--- config.mk ---
export PLATFORM = ihp-sg13g2
export DESIGN_NAME = reg_file_2r1w
export DESIGN_NICKNAME = d
export VERILOG_FILES = /design/src/rtl/reg_file_2r1w.sv
export SDC_FILE = /design/constraint.sdc
export NUM_CORES = 2
export LEC_CHECK = 0
export BUFFER_PORTS_ARGS = -buffer_cell sg13g2_buf_2
export CAP_MARGIN = 0
export CORE_MARGIN = 25
export CORE_UTILIZATION = 40
export CTS_CLUSTER_DIAMETER = 60
export DETAILED_ROUTE_END_ITERATION = 7
export PLACE_DENSITY = 0.56
export SLEW_MARGIN = 20
export SYNTH_ARGS = -nofsm -noshare
export SYNTH_HDL_FRONTEND = slang
export SYNTH_SLANG_ARGS = --single-unit
export TNS_END_PERCENT = 100
--- constraint.sdc ---
create_clock -name clk -period 1.96 [get_ports clk]
set_input_delay 0.196 -clock clk [delete_from_list [all_inputs] [get_ports clk]]
set_output_delay 0.196 -clock clk [all_outputs]
set_load 0.05 [all_outputs]
--- src/rtl/reg_file_2r1w.sv ---
// rtl/reg_file_2r1w.sv - RV32I integer register file, 2 async read ports, 1 sync write port
// Optional write-through forwarding when REGFILE_BYPASS_EN is defined.
module reg_file_2r1w #(
    parameter int XLEN  = 32,
    parameter int NREGS = 32,
    parameter int AW    = 5
) (
    input  logic            clk,
    input  logic            rst_n,
    input  logic [AW-1:0]   ra1,
    input  logic [AW-1:0]   ra2,
    output logic [XLEN-1:0] rd1,
    output logic [XLEN-1:0] rd2,
    input  logic            we,
    input  logic [AW-1:0]   wa,
    input  logic [XLEN-1:0] wd,
    input  logic [AW-1:0]   dbg_a,
    output logic [XLEN-1:0] dbg_d
);

    if (NREGS != 2 ** AW) begin : g_bad_cfg
        $error("reg_file_2r1w: NREGS must equal 2**AW");
    end

    // x0 has no storage; reads of address 0 are forced to zero below
    logic [XLEN-1:0] mem [1:NREGS-1];
    logic            fwd_en;

    always_ff @(posedge clk) begin
        if (!rst_n) begin
            for (int i = 1; i < NREGS; i++) begin
                mem[i] <= '0;
            end
        end else if (we && (wa != '0)) begin
            mem[wa] <= wd;
        end
    end

`ifdef REGFILE_BYPASS_EN
    assign fwd_en = rst_n && we && (wa != '0);
`else
    assign fwd_en = 1'b0;
`endif

    assign rd1   = (ra1 == '0)   ? '0 : (fwd_en && (ra1 == wa))   ? wd : mem[ra1];
    assign rd2   = (ra2 == '0)   ? '0 : (fwd_en && (ra2 == wa))   ? wd : mem[ra2];
    assign dbg_d = (dbg_a == '0) ? '0 : (fwd_en && (dbg_a == wa)) ? wd : mem[dbg_a];

endmodule
### Word-level counts from Yosys, hierarchy flattened

Memories as Yosys holds them, arrays and structs flattened.
Cells that the tools add are included.

* bits in registers: 0
* bits in writable memories: 992
* input port bits: 55
* output and inout port bits: 96
* memories kept: 1

* multiplexer cells: 10
* reduce and logical (&&, ||, !) cells: 6

Memories
* mem: words 31, bits a word 32, read ports 3, clocked after Yosys merged registers in 0, write ports 31, line 26 `logic [XLEN-1:0] mem [1:NREGS-1];`

Operator list (number)
* $mux W32: 4
* $reduce_or A32 Y1: 1
* $logic_not A5 Y1: 3
* $mux W1: 5
* $mux W5: 1
* $reduce_bool A5 Y1: 1
* $logic_and A1 B1 Y1: 1

### Logic depth before layout (Yosys ltp)

* depth after elaboration: 7
* depth in mapped cells: 9
* gate-level depth less buffers: 5

### Least setup slack after synthesis

No wires, ideal clock.

* kind: input port to output port
* start: input ra1[1]
* end: output rd1[1]
* arrival: 1.345 ns
* required time: 1.764 ns
* setup slack: 0.419 ns
* stages on the path: 8
* path buffers: 4
* path through: buf_8 -> nor3_2 -> buf_2 -> and2_1 -> buf_8 -> buf_8 -> a221oi_1 -> a221oi_1

* cells in the longest elaborated chain, start to end: 2
* elaborated cells on any way between the ends: 3

Ends and longest elaborated chain
* from (decl): line 10 `input logic [AW-1:0] ra1,`
* $mem_v2 Z31 W32 or $logic_not A5 Y1 (tied branches)
* $mux W32 *: line 45 `assign rd1 = (ra1 == '0) ? '0 : (fwd_en && (ra1 == wa)) ? wd : mem[ra1];`
* to (decl): line 12 `output logic [XLEN-1:0] rd1,`

Mark *: on every way between the ends. The rest lies on a longest branch, timed or not.

### Worst setup path in the final report

* start: input ra1[0]
* end: output rd1[25]

Same word-level chain as after synthesis.

==> results.cfg <==
[outcome]
status = finished with violations
violations = fanout limit, setup timing

[final_layout]
reg.largest.list = mem: 992 flops
ff_latch_area_um2 = 48900
area_growth_syn_to_layout_pct = 19.7
fill_cells = 17500
largest_reg_flops = 992
nNetsFinal = 8822
largest-register = mem
layout.cells.non_filler = 8857
drive_gt1_share_pct = 15.0
multiInputGateArea_um2 = 63000

[sta]
hold_ws_ns = 0.157
slew_violations = 0
drv_fanout = 1
finalClockSkew_ns = 0
fin_crit_sh_pct = 102
setup_slack_ns = -0.0429
post-route-min-period_ns = 2.00
clock.fmax_mhz = 499
hold_viol_final = 0
rsz0062_at_grt = true
relSlewSlack_pct = 75.1
setup_tns_ns = -0.0429
setup_viol = 1
worstMarginPinSlew_ns = 0.625

[worst_setup_path]
crit_path_max_fanout = 8
worstPathRequired_ns = 1.76
worst_setup_path_end_kind = output pin
start_kind = primary input
critical_path_class = in2out
critical_path_arrival_ns = 1.81

[routing]
ant_nets = 0
routed_via_density = 6.64
dr.pass1.iters = 5
drt_iter0_drc = 4337
routedWlPerCell_um = 41.2
vias = 58800
drc_errors = 0
wl_um = 365000

[global_routing]
antenna_found_initial = 7
grt_use_total_pct = 12.3
globalRoutemetal3Util_pct = 21.2
grt_first_pass_wirelength_um = 509000
grt_max_degree = 17
use_metal4_pct = 0.599
grtUsagemetal2_pct = 28.0
busiest_layer = Metal2
grt_pass1_vias = 57900
overflow = 0

[synthesis]
synthDistinctLibCells = 37
yosys.area.top_type = dfrbpq_1
ys_ff_latch = 992
synthesis.area_um2 = 124000
ys_top_cells_by_area = dfrbpq_1 39%, mux4_1 18%, nand2_1 12%, o21ai_1 7.6%, mux2_1 6.0%
yosysWarnings = 2
netlist_instances = 6725
synth_area_per_cell_um2 = 18.4
netlist.area_leader.share_pct = 39.2
ys_seq_area_share_pct = 39.2

[place]
gp_congestion = 0.527
numPortBuffers = 150
dp.cells = 8501
dp_slack_ns = -0.340
hpwl_um = 290000

[clocking]
cts_tree = built
cts_max_path_buffers = 4
cts_sinks = 992
cts-root-buf = buf_16
cts-htree-levels = 5
numCtsBuffers = 203
clock_latency_ns = 0.43
path_clk_slew_ns = 0.02

[floorplan]
core_area_um2 = 307000
rows = 146
die_y_um = 607
start_util_pct = 40.4
die_width_um = 607
io_pins = 151
die_area_um2 = 368000
n_tap_cell = 0

[pwr]
p_per_area_nw_per_um2 = 391
p_leak_nw = 10900
peakVddDrop_mv = 29.4

[min_path]
hold_class = in2reg

[flow_run]
maxCapViolations = 0
==> area by class of cell <==
class	count	area share (%)
clock buffers	244	7.11
diodes	1	0.00367
multi-input cells	4909	42.5
flip-flops and latches	992	32.9
tie cells	992	4.85
clock inverters	50	0.252
inverters	37	0.137
repair buffers	1632	12.3
==> power by group <==
part	internal [W]	switching, W
clock	0.0173	0.00785
combinational	0.00245	0.00261
sequential	0.0276	0.000103
total	0.0474	0.0106
==> worst paths after layout <==
check                   start           to  slack (ns)  depth (start not counted)
setup / recovery       ra1[0]      rd1[25]       -0.04                         11
hold / removal          wa[4]  mem[26][23]        0.16                          6
setup reg to reg  mem[31][25]  mem[31][25]        1.35                          3
hold reg to reg    mem[4][25]   mem[4][25]        0.31                          2
==> cell families after synthesis <==
logic type,Yosys count,synth area share [%]
simple gates,2554,15.8
other cells,1,0.00585
buf+inv,823,10.1
mux,995,24.0
compound gates,1360,10.9
flops,992,39.2
==> critical path, cell delays in order <==
cell and delay [ns]:
buf_2 0.11, buf_8 0.13, buf_8 0.11, buf_2 0.10, mux4_1 0.21, nand2_2 0.06
nand4_1 0.07, o21ai_1 0.06, a221oi_1 0.45, buf_2 0.20, buf_8 0.09
==> cells in the final DEF (no fill, tap or decap), types with 5 or more instances in the layout <==
| cell | instances |
|---|---|
| a21o_1 | 72 |
| a21oi_1 | 32 |
| a21oi_2 | 5 |
| a221oi_1 | 140 |
| a22oi_1 | 77 |
| and2_1 | 12 |
| and4_1 | 11 |
| buf_1 | 790 |
| buf_16 | 235 |
| buf_2 | 417 |
| buf_4 | 161 |
| buf_8 | 243 |
| dfrbpq_1 | 848 |
| dfrbpq_2 | 144 |
| dlygate4sd3_1 | 30 |
| inv_1 | 50 |
| inv_2 | 27 |
| inv_4 | 10 |
| mux2_1 | 409 |
| mux4_1 | 584 |
| nand2_1 | 2049 |
| nand2_2 | 31 |
| nand2b_1 | 29 |
| nand3_1 | 167 |
| nand4_1 | 66 |
| nor2_1 | 97 |
| nor2_2 | 12 |
| nor2b_1 | 28 |
| nor2b_2 | 16 |
| nor3_1 | 5 |
| nor3_2 | 16 |
| o21ai_1 | 1034 |
| tiehi | 992 |
==> timing repair <==
| item | 4_1_cts | 5_1_grt |
|---|---|---|
| endpoints found under the setup margin | 30 | 66 |
| gates resized for setup | 84 | 227 |
| pin swaps | 18 | 57 |
| hold buffers | 30 | 0 |
| setup buffers | 11 | 24 |
| hold endpoints to repair | 157 | 0 |
==> layer usage <==
layer	routed length, um	vias up
Metal4	17300	67
Metal3	172000	1985
Metal1	-	28600
Metal2	175000	28200
Metal5	1080	-
==> cell usage after synthesis <==
library cell	count
a22oi_1	77
nand2_2	20
nor2_1	100
nand3_1	167
a21oi_1	35
nand2_1	2060
buf_1	238
nor2b_2	4
or3_1	2
inv_2	1
nor3_1	13
or2_1	1
tiehi	1
nand2b_2	1
and4_1	11
buf_4	168
dfrbpq_1	992
a221oi_1	140
nand2b_1	29
nand3b_1	2
inv_1	36
nor4_2	4
or4_1	1
a21o_1	72
and2_1	15
nor2b_1	40
a21oi_2	2
mux2_1	411
o21ai_1	1034
and3_1	1
nor3_2	8
buf_2	66
nor2_2	9
mux4_1	584
nand4_1	66
buf_8	305
buf_16	9
==> metrics by stage <==
step | cell area (um^2) | util, % | total power [W]
after global routing | 148000 | 48.3 | 0.0591
after CTS | 147000 | 48.0 | 0.0578
after global placement | 136000 | 44.2 | 0.0327
final | 148000 | 48.3 | 0.0580
after floorplan | 131000 | - | 0.0313
after detailed placement | 136000 | 44.2 | 0.0328
(Power assumes the default switching activity.)
